<file path="config.mk">
export PLATFORM = asap7
export DESIGN_NAME = cam_capture
export DESIGN_NICKNAME = d
export VERILOG_FILES = /design/src/rtl/cam_capture.sv
export SDC_FILE = /design/constraint.sdc
export NUM_CORES = 1
export LEC_CHECK = 0
export BUFFER_PORTS_ARGS = -buffer_cell BUFx4_ASAP7_75t_R
export CAP_MARGIN = 20
export CORE_ASPECT_RATIO = 1.2
export CORE_UTILIZATION = 54
export CORNER = TC
export CTS_BUF_LIST = BUFx4_ASAP7_75t_R BUFx8_ASAP7_75t_R
export CTS_CLUSTER_DIAMETER = 5
export DETAILED_ROUTE_END_ITERATION = 8
export PLACE_DENSITY = 0.8
export SKIP_CTS_REPAIR_TIMING = 1
export SLEW_MARGIN = 10
export SYNTH_ARGS = -nofsm -noshare
export SYNTH_HDL_FRONTEND = slang
export SYNTH_SLANG_ARGS = --single-unit
</file>
<file path="constraint.sdc">
# times in ps, capacitances in fF
create_clock -name clk -period 310 [get_ports clk]
set_clock_uncertainty 20 [all_clocks]
set_input_delay 15.5 -clock clk [delete_from_list [all_inputs] [get_ports clk]]
set_output_delay 15.5 -clock clk [all_outputs]
set_load 0.5 [all_outputs]
</file>
<file path="src/rtl/cam_capture.sv">
// ---------------------------------------------------------------------------
// cam_capture
//
// Captures an RGB565 byte stream from a parallel camera (OV7670 style,
// high byte first) and turns it into RGB111 pixel writes for a frame
// buffer. One pixel is written per byte pair, addressed linearly from 0
// at the start of each frame.
//
// Parameters
//   AW      write-address width
//   DW      pixel data width (RGB111, R on bit 2)
//   WIDTH   pixels per line
//   HEIGHT  lines per frame
//
// Ports
//   clk         in   camera pixel clock (PCLK), the only clock
//   reset       in   asynchronous active-low reset
//   vsync       in   frame sync, high during vertical blanking
//   href        in   line valid, high while px_data carries bytes
//   px_data     in   RGB565 byte stream, high byte first
//   addr        out  frame-buffer write address
//   data        out  pixel value {R,G,B}
//   regwrite    out  one-cycle write strobe qualifying addr/data
//   frame_done  out  one-cycle pulse when the frame is complete
//
// Configuration
//   CAM_TESTPAT_EN  when defined, data carries a column colour bar
//                   (column[7:5]) instead of camera bits; the handshake,
//                   addressing and timing are identical.
// ---------------------------------------------------------------------------
module cam_capture #(
    parameter int AW     = 15,
    parameter int DW     = 3,
    parameter int WIDTH  = 160,
    parameter int HEIGHT = 120
) (
    input  logic          clk,
    input  logic          reset,
    input  logic          vsync,
    input  logic          href,
    input  logic [7:0]    px_data,
    output logic [AW-1:0] addr,
    output logic [DW-1:0] data,
    output logic          regwrite,
    output logic          frame_done
);

    // The column counter is at least 8 bits so the colour-bar pattern can
    // always take bits [7:5] of it.
    localparam int CW_MIN = $clog2(WIDTH + 1);
    localparam int CW     = (CW_MIN < 8) ? 8 : CW_MIN;
    localparam int RW     = $clog2(HEIGHT + 1);

    localparam logic [AW-1:0] LAST_ADDR = AW'(WIDTH * HEIGHT - 1);
    localparam logic [CW-1:0] COLS      = CW'(WIDTH);
    localparam logic [RW-1:0] ROWS      = RW'(HEIGHT);

    typedef enum logic [2:0] {
        WAIT_VS,
        WAIT_FRAME,
        BYTE_HI,
        BYTE_LO,
        FULL
    } state_t;

    state_t        state_q, state_d;
    logic [AW-1:0] addr_q, addr_d;
    logic [DW-1:0] data_q, data_d;
    logic          regwrite_q, regwrite_d;
    logic          frame_done_q, frame_done_d;
    logic [CW-1:0] col_q, col_d;
    logic [RW-1:0] row_q, row_d;
    logic          r_q, r_d;
    logic          g_q, g_d;
    logic          href_q;
    logic          hrefFall;

    assign hrefFall = href_q && !href;

`ifdef CAM_TESTPAT_EN
    logic unused_bits;
    assign unused_bits = ^{px_data, r_q, g_q};
`else
    logic unused_bits;
    assign unused_bits = ^{px_data[6:5], px_data[3], px_data[1:0]};
`endif

    // State and output registers. Everything the outside world sees comes
    // straight from a flop, so downstream logic gets a full PCLK period.
    always_ff @(posedge clk or negedge reset) begin
        if (!reset) begin
            state_q      <= WAIT_VS;
            addr_q       <= '0;
            data_q       <= '0;
            regwrite_q   <= 1'b0;
            frame_done_q <= 1'b0;
            col_q        <= '0;
            row_q        <= '0;
            r_q          <= 1'b0;
            g_q          <= 1'b0;
            href_q       <= 1'b0;
        end else begin
            state_q      <= state_d;
            addr_q       <= addr_d;
            data_q       <= data_d;
            regwrite_q   <= regwrite_d;
            frame_done_q <= frame_done_d;
            col_q        <= col_d;
            row_q        <= row_d;
            r_q          <= r_d;
            g_q          <= g_d;
            href_q       <= href;
        end
    end

    // Next-state logic. Priority inside the capture states is:
    // vsync abort, then end-of-line, then byte handling.
    always_comb begin
        state_d      = state_q;
        addr_d       = addr_q;
        data_d       = data_q;
        regwrite_d   = 1'b0;
        frame_done_d = 1'b0;
        col_d        = col_q;
        row_d        = row_q;
        r_d          = r_q;
        g_d          = g_q;

        // The address presented with a write stays stable for that cycle
        // and steps afterwards; it never steps past the last pixel.
        if (regwrite_q && (addr_q != LAST_ADDR)) begin
            addr_d = addr_q + AW'(1);
        end

        unique case (state_q)
            WAIT_VS: begin
                if (vsync) begin
                    state_d = WAIT_FRAME;
                end
            end

            WAIT_FRAME: begin
                if (!vsync) begin
                    state_d = BYTE_HI;
                    addr_d  = '0;
                    col_d   = '0;
                    row_d   = '0;
                end
            end

            BYTE_HI, BYTE_LO: begin
                if (vsync) begin
                    state_d = WAIT_FRAME;
                end else if (hrefFall) begin
                    // End of line; a dangling high byte is simply forgotten.
                    state_d = BYTE_HI;
                    col_d   = '0;
                    row_d   = row_q + RW'(1);
                    if (row_q == ROWS - RW'(1)) begin
                        frame_done_d = 1'b1;
                        state_d      = FULL;
                    end
                end else if (href) begin
                    if (state_q == BYTE_HI) begin
                        r_d     = px_data[7];
                        g_d     = px_data[2];
                        state_d = BYTE_LO;
                    end else begin
                        state_d = BYTE_HI;
                        // Pixels past the right edge are dropped entirely.
                        if (col_q < COLS) begin
                            regwrite_d = 1'b1;
                            col_d      = col_q + CW'(1);
`ifdef CAM_TESTPAT_EN
                            data_d     = DW'(col_q[7:5]);
`else
                            data_d     = DW'({r_q, g_q, px_data[4]});
`endif
                            if (addr_q == LAST_ADDR) begin
                                frame_done_d = 1'b1;
                                state_d      = FULL;
                            end
                        end
                    end
                end
            end

            FULL: begin
                if (vsync) begin
                    state_d = WAIT_FRAME;
                end
            end

            default: begin
                state_d = WAIT_VS;
            end
        endcase
    end

    assign addr       = addr_q;
    assign data       = data_q;
    assign regwrite   = regwrite_q;
    assign frame_done = frame_done_q;

endmodule

</file>
# After elaboration in Yosys (flattened, before gate mapping)
# Index checks and enable logic that the tools add are counted.
[totals] mem_count=0 ramBits=0 rom_bits=0 word_cells=82 register_bits=41 out_inout_bits=20 in_bits=12 latchBits=0
[op_classes] n_addsub=3 mux=38 eq_ne=15 bitwise=3 shift=0 n_div=0 n_lt_le_gt_ge=1 reduce_logical=12 multipliers=0
[op_table] operator="$mux 8" count=6
[op_table] operator="$mux 15" count=3
[op_table] operator="$mux 3" count=9
[op_table] operator="$mux 7" count=3
[op_table] operator="$pmux 8 s2" count=1
[op_table] operator="$add 15x1->15 const B" count=1
[op_table] operator="$eq 15x15->1 const B" count=1
[op_table] operator="$ne 15x15->1 const B" count=1
[op_table] operator="$mux 1" count=14
[op_table] operator="$pmux 7 s2" count=1
[op_table] operator="$reduce_and 6->1" count=2
[op_table] operator="$ne 3x3->1 const B" count=3
[op_table] operator="$pmux 3 s3" count=1
[op_table] operator="$add 8x1->8 const B" count=1
[op_table] operator="$lt 8x8->1 const B" count=1
[op_table] operator="$add 7x1->7 const B" count=1
[op_table] operator="$eq 7x7->1 const B" count=1
[op_table] operator="$eq 3x2->1 const B" count=2
[op_table] operator="$ne 2x2->1 const B" count=3
[op_table] operator="$reduce_and 5->1" count=1
[op_table] operator="$ne 4x4->1 const B" count=1
[op_table] operator="$reduce_and 4->1" count=1
[op_table] operator="$reduce_or 2->1" count=2
[op_table] operator="$eq 3x1->1 const B" count=1
[op_table] operator="8 further kinds" count=11

# Depth between registers and ports, before layout
# Gate-level depths: netlist (run 1).
[logic_depth] ltp_word=8 mapped_depth=7 mapped_depth_nobuf=5

# Least setup slack after synthesis (run 1)
# Ideal clock, no wire load.
[synth_timing] path_type="register -> register" startpoint="register addr_q[2], in the netlist addr[2]" endpoint="register addr_q[14], in the netlist addr[14]" path_stages_with_launch=6 required_time_ps=271.5 setup_time_ps=18.5 synth_period_minus_slack_ps=301.3 path_buffers=0 t_arrival_ps=262.8 path_slack_ps=8.7 cell_sequence="DFFASRHQNx1 > OR4x2 > OR4x1 > OR4x1 > XNOR2x1 > AND2x4"
[synth_between] elab_chain_cells=5 elab_cells_between_ends=6 classes_between="add/sub (1); eq/ne (1); mux (3); reduce/logical (1)"
[synth_lines] element="start: declaration" line_no="67" text="logic [AW-1:0] addr_q, addr_d;"
[synth_lines] element="start signal: assignment" line_no="104" text="addr_q <= addr_d;"
[synth_lines] element="branches (longest 2 deep; another with $add 15x1->15)"
[synth_lines] element="$mux 15 *" line_no="131" text="if (regwrite_q && (addr_q != LAST_ADDR)) begin"
[synth_lines] element="$mux 15" line_no="143" text="if (!vsync) begin"
[synth_lines] element="$mux 15 *" line_no="135" text="unique case (state_q)"
[synth_lines] element="net addr_d[14]" line_no="67"
# Mark *: on every way through the listed nets, which the timed path passes.
# A chain may end at the register's enable or synchronous reset.

# Worst setup path in the final report (run 1)
# Ends and elaborated chain as after synthesis.

==> results of run 1 <==
-- worst paths after layout --
| kind | from | to | cells after the start |
|---|---|---|---|
| min in group asynchronous | reset | addr[14] | 3 |
| min reg2reg | col_q[7] | col_q[7] | 1 |
| max | addr[2] | addr[14] | 5 |
| max reg2reg | addr[2] | addr[14] | 5 |
| max in group asynchronous | reset | row_q[1] | 3 |
| min | px_data[2] | g_q | 4 |
-- layout by cell type, fill, tap and decap left out, drive strengths merged, types with 6 or more instances in the layout --
cell / netlist / final
OAI21: 15 / 15
OR3: 14 / 14
DFFASRHQN: 41 / 41
AND2: 7 / 7
OA21: 6 / 6
NAND2: 15 / 15
BUF: 7 / 65
AND3: 20 / 20
OR4: 12 / 12
OA211: 6 / 6
INV: 32 / 32
AO21: 11 / 11
TIEHI: 1 / 41
OR2: 12 / 12
-- power by group through the flow --
stage / clock (mW) / sequential (mW) / combinational (mW)
2_1_floorplan: 0 / 0.159 / 0.0800
3_3_place_gp: 0 / 0.159 / 0.111
3_5_place_dp: 0 / 0.160 / 0.112
4_1_cts: 0.0933 / 0.156 / 0.112
5_1_grt: 0.0976 / 0.157 / 0.124
6_report: 0.0922 / 0.156 / 0.118
-- sequential cells by signal (all words and copies together) (netlist names), 3 cells and up --
name / count
addr: 15
col_q: 8
row_q: 7
data: 3
state_q: 3
-- critical path, stage by stage, from the launching register on --
cell,delay [ps]
DFFASRHQNx1,64
OR4x2,62
OR4x1,52
OR4x1,50
XNOR2x1,17
AND2x4,21
-- layer usage --
metal | share of wire | routed length [um]
M7 | 0 | 0
M6 | 0 | 0
M5 | 0.042 | 22
M4 | 0.081 | 43
M3 | 0.52 | 272
M2 | 0.36 | 189
-- cell type report --
class | count | area [um^2] | area share
Clock buffer | 7 | 0.787 | 0.0193
Inverter | 32 | 1.41 | 0.0347
Multi-Input combinational cell | 139 | 14.1 | 0.346
Sequential cell | 41 | 15.5 | 0.382
Tap cell | 60 | 1.75 | 0.0430
Tie cell | 41 | 1.79 | 0.0441
Timing Repair Buffer | 58 | 5.32 | 0.131
-- kinds of logic after synthesis --
logic type / Yosys count
simple gates: 87
xor+xnor: 5
buf+inv: 39
flops: 41
compound gates: 47
other cells: 1
-- metrics by stage --
step | total power [mW] | hold WS (ps) | utilization
after CTS | 0.362 | -50.3 | 0.704
final | 0.366 | 1.82 | 0.727
after global routing | 0.379 | 0.819 | 0.727
after global placement | 0.270 | 12.4 | 0.690
after detailed placement | 0.272 | 12.5 | 0.690
after floorplan | 0.239 | -25.7 | -
==> metrics.md, run 1 <==
| Metric | Value |
|---|---|
| Synth cell count leaders | `41 x DFFASRHQNx1, 31 x INVx1, 20 x AND3x1, 15 x NAND2x1, 15 x OAI21x1` |
| DP HPWL | `~370 um` |
| I/O Pins | `32` |
| Drt wl/cell | `1.40 um` |
| Root Driver | `BUFx4` |
| RSZ-0062 raised after global routing | `false` |
| Die W | `8.99 um` |
| Clock insertion delay at the later pin of the skew report | `56 ps` |
| Clock sink total | `41` |
| Final Instance Area | `just over 40 um^2` |
| Hold Crit Class | `in2reg` |
| Clock period minus final worst setup slack | `302 ps` |
| Vias in the first global route | `2,120` |
| # port buffers | `26` |
| Share of layout cells above drive strength 1 | `0.324` |
| Number of max-cap violations | `0` |
| Register share of total power | `0.425` |
| CTS clock-pin slew for the worst setup and hold paths | `roughly 23 ps` |
| WP data arrival | `about 320 ps` |
| Synthesized flop and latch total | `41` |
| Worst-Margin Slew | `~180 ps` |
| Synthesized instance count | `220` |
| Power Dens Cells | `about 9000 nW/um^2` |
| Share of the synthesized area in the top cell type | `0.491` |
| Register area share after synthesis | `0.491` |
| Vias/cell | `just over 6` |
| Fillers | `approximately 300` |
| Async SR Flop Fraction | `1.00` |
| DRC | `0` |
| Most common cell in the netlist | `DFFASRHQNx1` |
| Largest cells by area after synthesis | `DFFASRHQNx1 49%, AND3x1 5.5%, OAI21x1 5.5%` |
| Switching part of the total | `0.325` |
| Gr usage total | `0.0718` |
| Via count | `about 2,300` |
| M4 usage | `0.0222` |
| M2 usage in global routing | `0.158` |
| Full die area | `between 90 and 100 um^2` |
| Mapped Area | `roughly 32 um^2` |
| Drt pass-1 iters | `3` |
| Yosys cell types | `31` |
| Placed inst area | `approximately 39 um^2` |
| Finish-stage setup viols | `0` |
| Clock Power Share | `0.252` |
| Primary FF master, synth | `DFFASRHQNx1` |
| Iteration-0 DRC Markers | `54` |
| Area delta synth->final | `28.6%` |
| H-tree Lvls | `2` |
| Critical path type | `reg2reg` |
| Area leader, netlist | `DFFASRHQNx1` |
| DRT antenna net count | `0` |
| Period utilization | `0.973` |
| Comb power frac | `0.323` |
| Final Worst Setup Slack | `8.39 ps` |
| Worst Path Max Fanout | `7` |
| Post-synthesis compound-gate area fraction | `0.169` |
| Largest net degree at the start of global routing | `42` |
| Outcome | `complete, no violations` |
| NumNets Final | `330` |
| CP Capture Type | `flip-flop` |
| Global routing usage on M3 | `0.142` |
| First-pass GRT wire length | `871 um` |
| Final setup TNS | `0 ps` |
| Core area | `approximately 56 um^2` |
| Die H | `about 10 um` |
| Psw | `about 0.12 mW` |
| Busiest metal layer after global routing | `M2` |
| Antenna diodes | `0` |
| Worst vdd ir | `approximately 2.5 mV` |
| Worst reg-to-reg setup slack | `around 8.4 ps` |
| Clk buf depth | `2` |
| DP Cell Count | `around 350` |
| Critical Path RT | `about 330 ps` |
| Xor/xnor cell area share of the yosys netlist | `0.0263` |
| CP Launch Type | `flip-flop` |
| CTS buffer count | `5` |
| Normalized max-slew margin | `0.433` |
| Fin. Hold Viols | `0` |
| Simple-Gate Fraction of Synth Area | `0.251` |
| Maximum clock rate | `3320 MHz` |
| Adder-cell share of the synthesized area | `0` |
| Final RePlAce weighted congestion | `between 0.5 and 0.6` |
| Site row count | `30` |
| Internal power | `0.247 mW` |
| Gr ovfl total | `0` |
| Synth warnings | `1` |
| Slew Limit Fails | `0` |
| Pre-CTS setup slack | `10.4 ps` |
| Synthesized area per cell | `roughly 0.14 um^2` |
| Static leakage | `between 30 and 40 nW` |
| Final WL | `528 um` |
| Starting density of the core | `0.565` |
| Non-filler instance count after layout | `378` |
| Main combinational cell family by area after synthesis | `simple AND/OR/NAND/NOR gates` |
| CTS tree | `done` |
Power figures use the tool's default switching activity.
==> inputs of run 2 (changes only) <==
--- a/config.mk
+++ b/config.mk
@@ -12,8 +12,9 @@
 export CORNER = TC
 export CTS_BUF_LIST = BUFx4_ASAP7_75t_R BUFx8_ASAP7_75t_R
 export CTS_CLUSTER_DIAMETER = 5
+export CTS_CLUSTER_SIZE = 25
 export DETAILED_ROUTE_END_ITERATION = 8
-export PLACE_DENSITY = 0.8
+export PLACE_DENSITY = 0.82
 export SKIP_CTS_REPAIR_TIMING = 1
 export SLEW_MARGIN = 10
 export SYNTH_ARGS = -nofsm -noshare
==> run 2 against run 1 <==
Net effect:
- final area is 0.97% higher
- die area unchanged
- sequential share of layout area down 0.37 points
- register-to-register slack got worse by 2 ps
- wire length up 3.8%
==> metrics.md, run 2 (same netlist as run 1, synthesis figures left out) <==
| Metric | Value |
|---|---|
| Fin. Hold Viols | `0 (unchanged)` |
| Max layer used | `M5` |
| Critical Path RT | `330 ps (about the same)` |
| DRC | `0 (unchanged)` |
| M3 WL post-DR | `298 um (+9.6%)` |
| Clock period minus final worst setup slack | `304 ps (+2.11 ps)` |
| Non-filler instance count after layout | `384 (+1.6%)` |
| Worst Path Max Fanout | `7 (unchanged)` |
| Fillers | `300 (+0.33%)` |
| NumNets Final | `335 (+1.5%)` |
| M2 Wirelength | `184 um (-2.6%)` |
| Static leakage | `32.4 nW (+1.4%)` |
| Final RePlAce weighted congestion | `0.533 (+3.6%)` |
| Vias in the first global route | `2,102 (-0.85%)` |
| Core area | `56.0 um^2 (unchanged)` |
| Normalized max-slew margin | `0.459 (+0.0256)` |
| Final WL | `548 um (+3.8%)` |
| CP Launch Type | `flip-flop` |
| Drt pass-1 iters | `3 (unchanged)` |
| Maximum clock rate | `3290 MHz (-0.69%)` |
| Power Dens Cells | `9100 nW/um^2 (+1.3%)` |
| Clk buf depth | `2 (unchanged)` |
| WP data arrival | `323 ps (+2 ps)` |
| Die H | `10.4 um (unchanged)` |
| CTS clock-pin slew for the worst setup and hold paths | `24 ps (+2 ps)` |
| Gr usage total | `0.0726 (+0.000790)` |
| Iteration-0 DRC Markers | `41 (-24%)` |
| Area delta synth->final | `29.8%` |
| CTS tree | `done` |
| Share of layout cells above drive strength 1 | `0.336 (+0.0125)` |
| Critical path type | `reg2reg` |
| Full die area | `93.4 um^2 (unchanged)` |
| Worst-Margin Slew | `173 ps (-8.21 ps)` |
| Largest net degree at the start of global routing | `42 (unchanged)` |
| I/O Pins | `32 (unchanged)` |
| Hold Crit Class | `in2reg` |
| Outcome | `complete, no violations` |
| Die W | `8.99 um (unchanged)` |
| Final setup TNS | `0 ps (unchanged)` |
| DR WL M4 | `46 um (+7.0%)` |
| Most frequent cells in the layout | `41 x DFFASRHQNx1, 41 x TIEHIx1, 32 x BUFx4` |
| Final Worst Setup Slack | `6.28 ps (-2.11 ps)` |
| Root Driver | `BUFx4` |
| Site row count | `30 (unchanged)` |
| Storage cell area | `15.5 um^2 (unchanged)` |
| Clock insertion delay at the later pin of the skew report | `56 ps (about the same)` |
| Via count | `2,285 (+0.22%)` |
| Pre-CTS setup slack | `11.6 ps (+1.29 ps)` |
| DP Cell Count | `358 (+1.1%)` |
| Max reg flops | `15 (unchanged)` |
| Drt wl/cell | `1.43 um (+2.2%)` |
| Antenna diodes | `0 (unchanged)` |
| Worst vdd ir | `2.27 mV (-7.6%)` |
| Footprint of the multi-input gates | `14.1 um^2 (unchanged)` |
| DRT antenna net count | `0 (unchanged)` |
| Finish-stage setup viols | `0 (unchanged)` |
| Slew Limit Fails | `0 (unchanged)` |
| Period utilization | `0.980 (+0.00679)` |
| RSZ-0062 raised after global routing | `false` |
| Number of max-cap violations | `0 (unchanged)` |
| Clock sink total | `41 (unchanged)` |
| CP Capture Type | `flip-flop` |
| Gr ovfl total | `0 (unchanged)` |
| H-tree Lvls | `2 (unchanged)` |
| # port buffers | `26 (unchanged)` |
| Starting density of the core | `0.565 (unchanged)` |
| Vias/cell | `5.95 (-1.3%)` |
| CTS buffer count | `5 (unchanged)` |
| First-pass GRT wire length | `877 um (+0.69%)` |
| DP HPWL | `391 um (+4.3%)` |
## run 2: cell types whose count changed in the layout (fill, tap and decap cells not counted)
cell    previous run  this run
BUFx6f             1         0
BUFx2             13        17
INVx3              0         1
BUFx3             18        20
## run 2: routing by layer
| layer | up-vias | track usage |
|---|---|---|
| M1 | 906 | - |
| M2 | 1243 | 0.150 |
| M3 | 115 | 0.154 |
| M4 | 21 | 0.0227 |
| M5 | 0 | 0.0267 |
| M6 | 0 | 0 |
| M7 | - | 0 |
## run 2: critical path, cell delays in order (launching register included)
cell and delay, ps:
DFFASRHQNx1 65, OR4x2 61, OR4x1 52, OR4x1 50
XNOR2x1 17, AND2x4 21
## run 2: power breakdown
part           switching (mW)  internal [mW]  leakage, nW  total, mW
clock                  0.0493         0.0469         1.03     0.0962
sequential             0.0186          0.138         6.23      0.156
combinational          0.0558         0.0658         25.1      0.122
total                   0.124          0.250         32.4      0.374
## run 2: final cells by class
type	instances	area share
Sequential cell	41	0.378
Multi-Input combinational cell	139	0.343
Timing Repair Buffer	63	0.137
Tie cell	41	0.0436
Tap cell	60	0.0426
Inverter	32	0.0344
Clock buffer	7	0.0192
Clock inverter	1	0.00177
## run 2: worst paths after layout
check,start,to,slack [ps],cells past startpoint
setup / recovery,addr[2],addr[14],6,5
hold / removal,vsync,state_q[2],7,5
setup reg to reg,addr[2],addr[14],6,5
hold reg to reg,col_q[7],col_q[7],38,1
max in group asynchronous,reset,row_q[0],227,3
min in group asynchronous,reset,addr[14],8,3
## run 2: through the flow
step | hold WS, ps | power [mW] | instance area, um^2 | utilization
global route | 5.74 | 0.387 | 41.1 | 0.734
finish | 6.53 | 0.374 | 41.1 | 0.734
detailed placement | 12.3 | 0.273 | 38.9 | 0.695
global placement | 12.2 | 0.272 | 38.9 | 0.695
CTS | -51.5 | 0.368 | 39.8 | 0.710
floorplan | -25.7 | 0.239 | 33.4 | -
==> inputs of run 3 (changes only) <==
--- a/config.mk
+++ b/config.mk
@@ -5,16 +5,17 @@
 export SDC_FILE = /design/constraint.sdc
 export NUM_CORES = 1
 export LEC_CHECK = 0
-export BUFFER_PORTS_ARGS = -buffer_cell BUFx4_ASAP7_75t_R
 export CAP_MARGIN = 20
 export CORE_ASPECT_RATIO = 1.2
-export CORE_UTILIZATION = 54
+export CORE_UTILIZATION = 55
 export CORNER = TC
 export CTS_BUF_LIST = BUFx4_ASAP7_75t_R BUFx8_ASAP7_75t_R
 export CTS_CLUSTER_DIAMETER = 5
 export CTS_CLUSTER_SIZE = 25
 export DETAILED_ROUTE_END_ITERATION = 8
-export PLACE_DENSITY = 0.82
+export DONT_BUFFER_PORTS = 1
+export HOLD_SLACK_MARGIN = 15.0
+export PLACE_DENSITY = 0.78
 export SKIP_CTS_REPAIR_TIMING = 1
 export SLEW_MARGIN = 10
 export SYNTH_ARGS = -nofsm -noshare
==> run 3 against run 2 <==
Net effect:
- first-iteration DRC count fell by 9.8%
- wire length rose by 2.7%
- worst hold slack improved by 9.1 ps
- sequential share of layout area rose by 1.7 points
- power fell by 1.8%
- register-to-register slack barely moved
- setup slack got worse by 1.2 ps
- fmax fell by 0.38%
- critical endpoint unchanged
- clock power rose by 1%
- combinational power fell by 7%
- non-clock buffer count fell by 14
==> metrics.md, run 3 (same netlist as run 1, synthesis figures left out) <==
| Metric | Value |
|---|---|
| Pre-CTS setup slack | `11.9 ps (+0.220 ps)` |
| Footprint of the multi-input gates | `14.1 um^2 (unchanged)` |
| Period utilization | `0.983 (+0.00374)` |
| M3 WL post-DR | `301 um (+1.0%)` |
| Vias/cell | `6.19 (+4.1%)` |
| Site row count | `30 (unchanged)` |
| Vias in the first global route | `1,998 (-4.9%)` |
| Via count | `2,291 (+0.26%)` |
| Max reg flops | `15 (unchanged)` |
| I/O Pins | `32 (unchanged)` |
| Core area | `55.5 um^2 (-0.78%)` |
| DP Cell Count | `333 (-7.0%)` |
| NumNets Final | `321 (-4.2%)` |
| Gr ovfl total | `0 (unchanged)` |
| # port buffers | `0 (-100%)` |
| Worst reg-to-reg setup slack | `5 ps (about the same)` |
| Drt pass-1 iters | `4 (+1)` |
| CTS tree | `done` |
| Critical path type | `reg2reg` |
| Share of layout cells above drive strength 1 | `0.306 (-0.0300)` |
| Fin. Hold Viols | `0 (unchanged)` |
| First-pass GRT wire length | `876 um (-0.11%)` |
| Worst vdd ir | `2.25 mV (-0.74%)` |
| Storage cell area | `15.5 um^2 (unchanged)` |
| CP Capture Type | `flip-flop` |
| Final RePlAce weighted congestion | `0.546 (+2.5%)` |
| Clock sink total | `41 (unchanged)` |
| Placed inst area | `36.3 um^2 (-6.6%)` |
| Outcome | `complete, no violations` |
| Normalized max-slew margin | `0.464 (+0.00576)` |
| Gr usage total | `0.0721 (-0.000479)` |
| M2 Wirelength | `199 um (+8.2%)` |
| Die H | `10.3 um (-0.74%)` |
| Clk buf depth | `2 (unchanged)` |
| Final WL | `563 um (+2.7%)` |
| Root Driver | `BUFx4` |
| Starting density of the core | `0.570 (+0.00445)` |
| CP Launch Type | `flip-flop` |
| Non-filler instance count after layout | `370 (-3.6%)` |
| Final Instance Area | `39.3 um^2 (-4.3%)` |
| DRT antenna net count | `0 (unchanged)` |
| Final core utilization | `0.708 (-0.0262)` |
| Iteration-0 DRC Markers | `37 (-9.8%)` |
| Die W | `8.93 um (-0.71%)` |
| Clock insertion delay at the later pin of the skew report | `56 ps (about the same)` |
| Most frequent cells in the layout | `41 x DFFASRHQNx1, 41 x TIEHIx1, 31 x INVx1` |
| Origin of the critical flop-to-flop path | `addr[1]` |
| Hold slack | `15.6 ps (+9.10 ps)` |
| DP HPWL | `377 um (-3.5%)` |
| Worst-Margin Slew | `171 ps (-1.84 ps)` |
| Slew Limit Fails | `0 (unchanged)` |
| Full die area | `92.0 um^2 (-1.4%)` |
| Power Dens Cells | `9340 nW/um^2 (+2.6%)` |
| Maximum clock rate | `3280 MHz (-0.38%)` |
| H-tree Lvls | `2 (unchanged)` |
| Clock period minus final worst setup slack | `305 ps (+1.16 ps)` |
| CTS buffer count | `5 (unchanged)` |
| R2r endpoint | `addr[14]` |
| Hold Crit Class | `in2async` |
| R2R cell count | `5 (unchanged)` |
| WP data arrival | `325 ps (+2 ps)` |
| Drt wl/cell | `1.52 um (+6.6%)` |
| Worst Path Max Fanout | `7 (unchanged)` |
| Fillers | `278 (-7.3%)` |
| DRC | `0 (unchanged)` |
| Tot Pwr | `0.367 mW (-1.8%)` |
| DR WL M4 | `43 um (-6.5%)` |
| CTS clock-pin slew for the worst setup and hold paths | `24 ps (about the same)` |
| Area delta synth->final | `24.2%` |
| Number of max-cap violations | `0 (unchanged)` |
| Final Worst Setup Slack | `5.12 ps (-1.16 ps)` |
| Finish-stage setup viols | `0 (unchanged)` |
| Critical Path RT | `331 ps (about the same)` |
| Antenna diodes | `0 (unchanged)` |
| Max layer used | `M5` |
| Final setup TNS | `0 ps (unchanged)` |
| Largest net degree at the start of global routing | `42 (unchanged)` |
| Static leakage | `28.3 nW (-13%)` |
==> run 3: worst max path at each step <==
| stage | slack [ps] | to | from |
|---|---|---|---|
| 2_1_floorplan | 9 | addr[14] | addr[2] |
| 3_3_place_gp | 14 | row_q[5] | state_q[1] |
| 3_5_place_dp | 12 | addr[14] | addr[1] |
| 4_1_cts | 7 | addr[14] | addr[1] |
| 5_1_grt | -0.6 | addr[14] | addr[1] |
| 6_report | 5 | addr[14] | addr[1] |
==> run 3: area by class of cell <==
type | instances | share of cell area
clock buffers | 7 | 0.0200
clock inverters | 1 | 0.00185
inverters | 32 | 0.0360
multi-input cells | 139 | 0.359
flip-flops and latches | 41 | 0.395
well taps | 60 | 0.0445
tie cells | 41 | 0.0456
repair buffers | 49 | 0.0983
==> run 3: critical path, cell delays in order, from the launching register on <==
cell and delay, ps:
DFFASRHQNx1 65, OR4x2 61, OR4x1 53, OR4x1 49
XNOR2x1 18, AND2x4 22
==> run 3: power breakdown <==
part | total (mW) | internal, mW | switching [mW] | leakage, nW
Combinational | 0.114 | 0.0577 | 0.0560 | 21.0
Sequential | 0.156 | 0.138 | 0.0184 | 6.23
Clock | 0.0974 | 0.0470 | 0.0504 | 1.03
==> run 3: routing by layer <==
metal | up-vias | track usage
M7 | - | 0
M6 | 0 | 0
M5 | 0 | 0.0222
M4 | 22 | 0.0278
M3 | 120 | 0.144
M2 | 1271 | 0.159
M1 | 878 | -
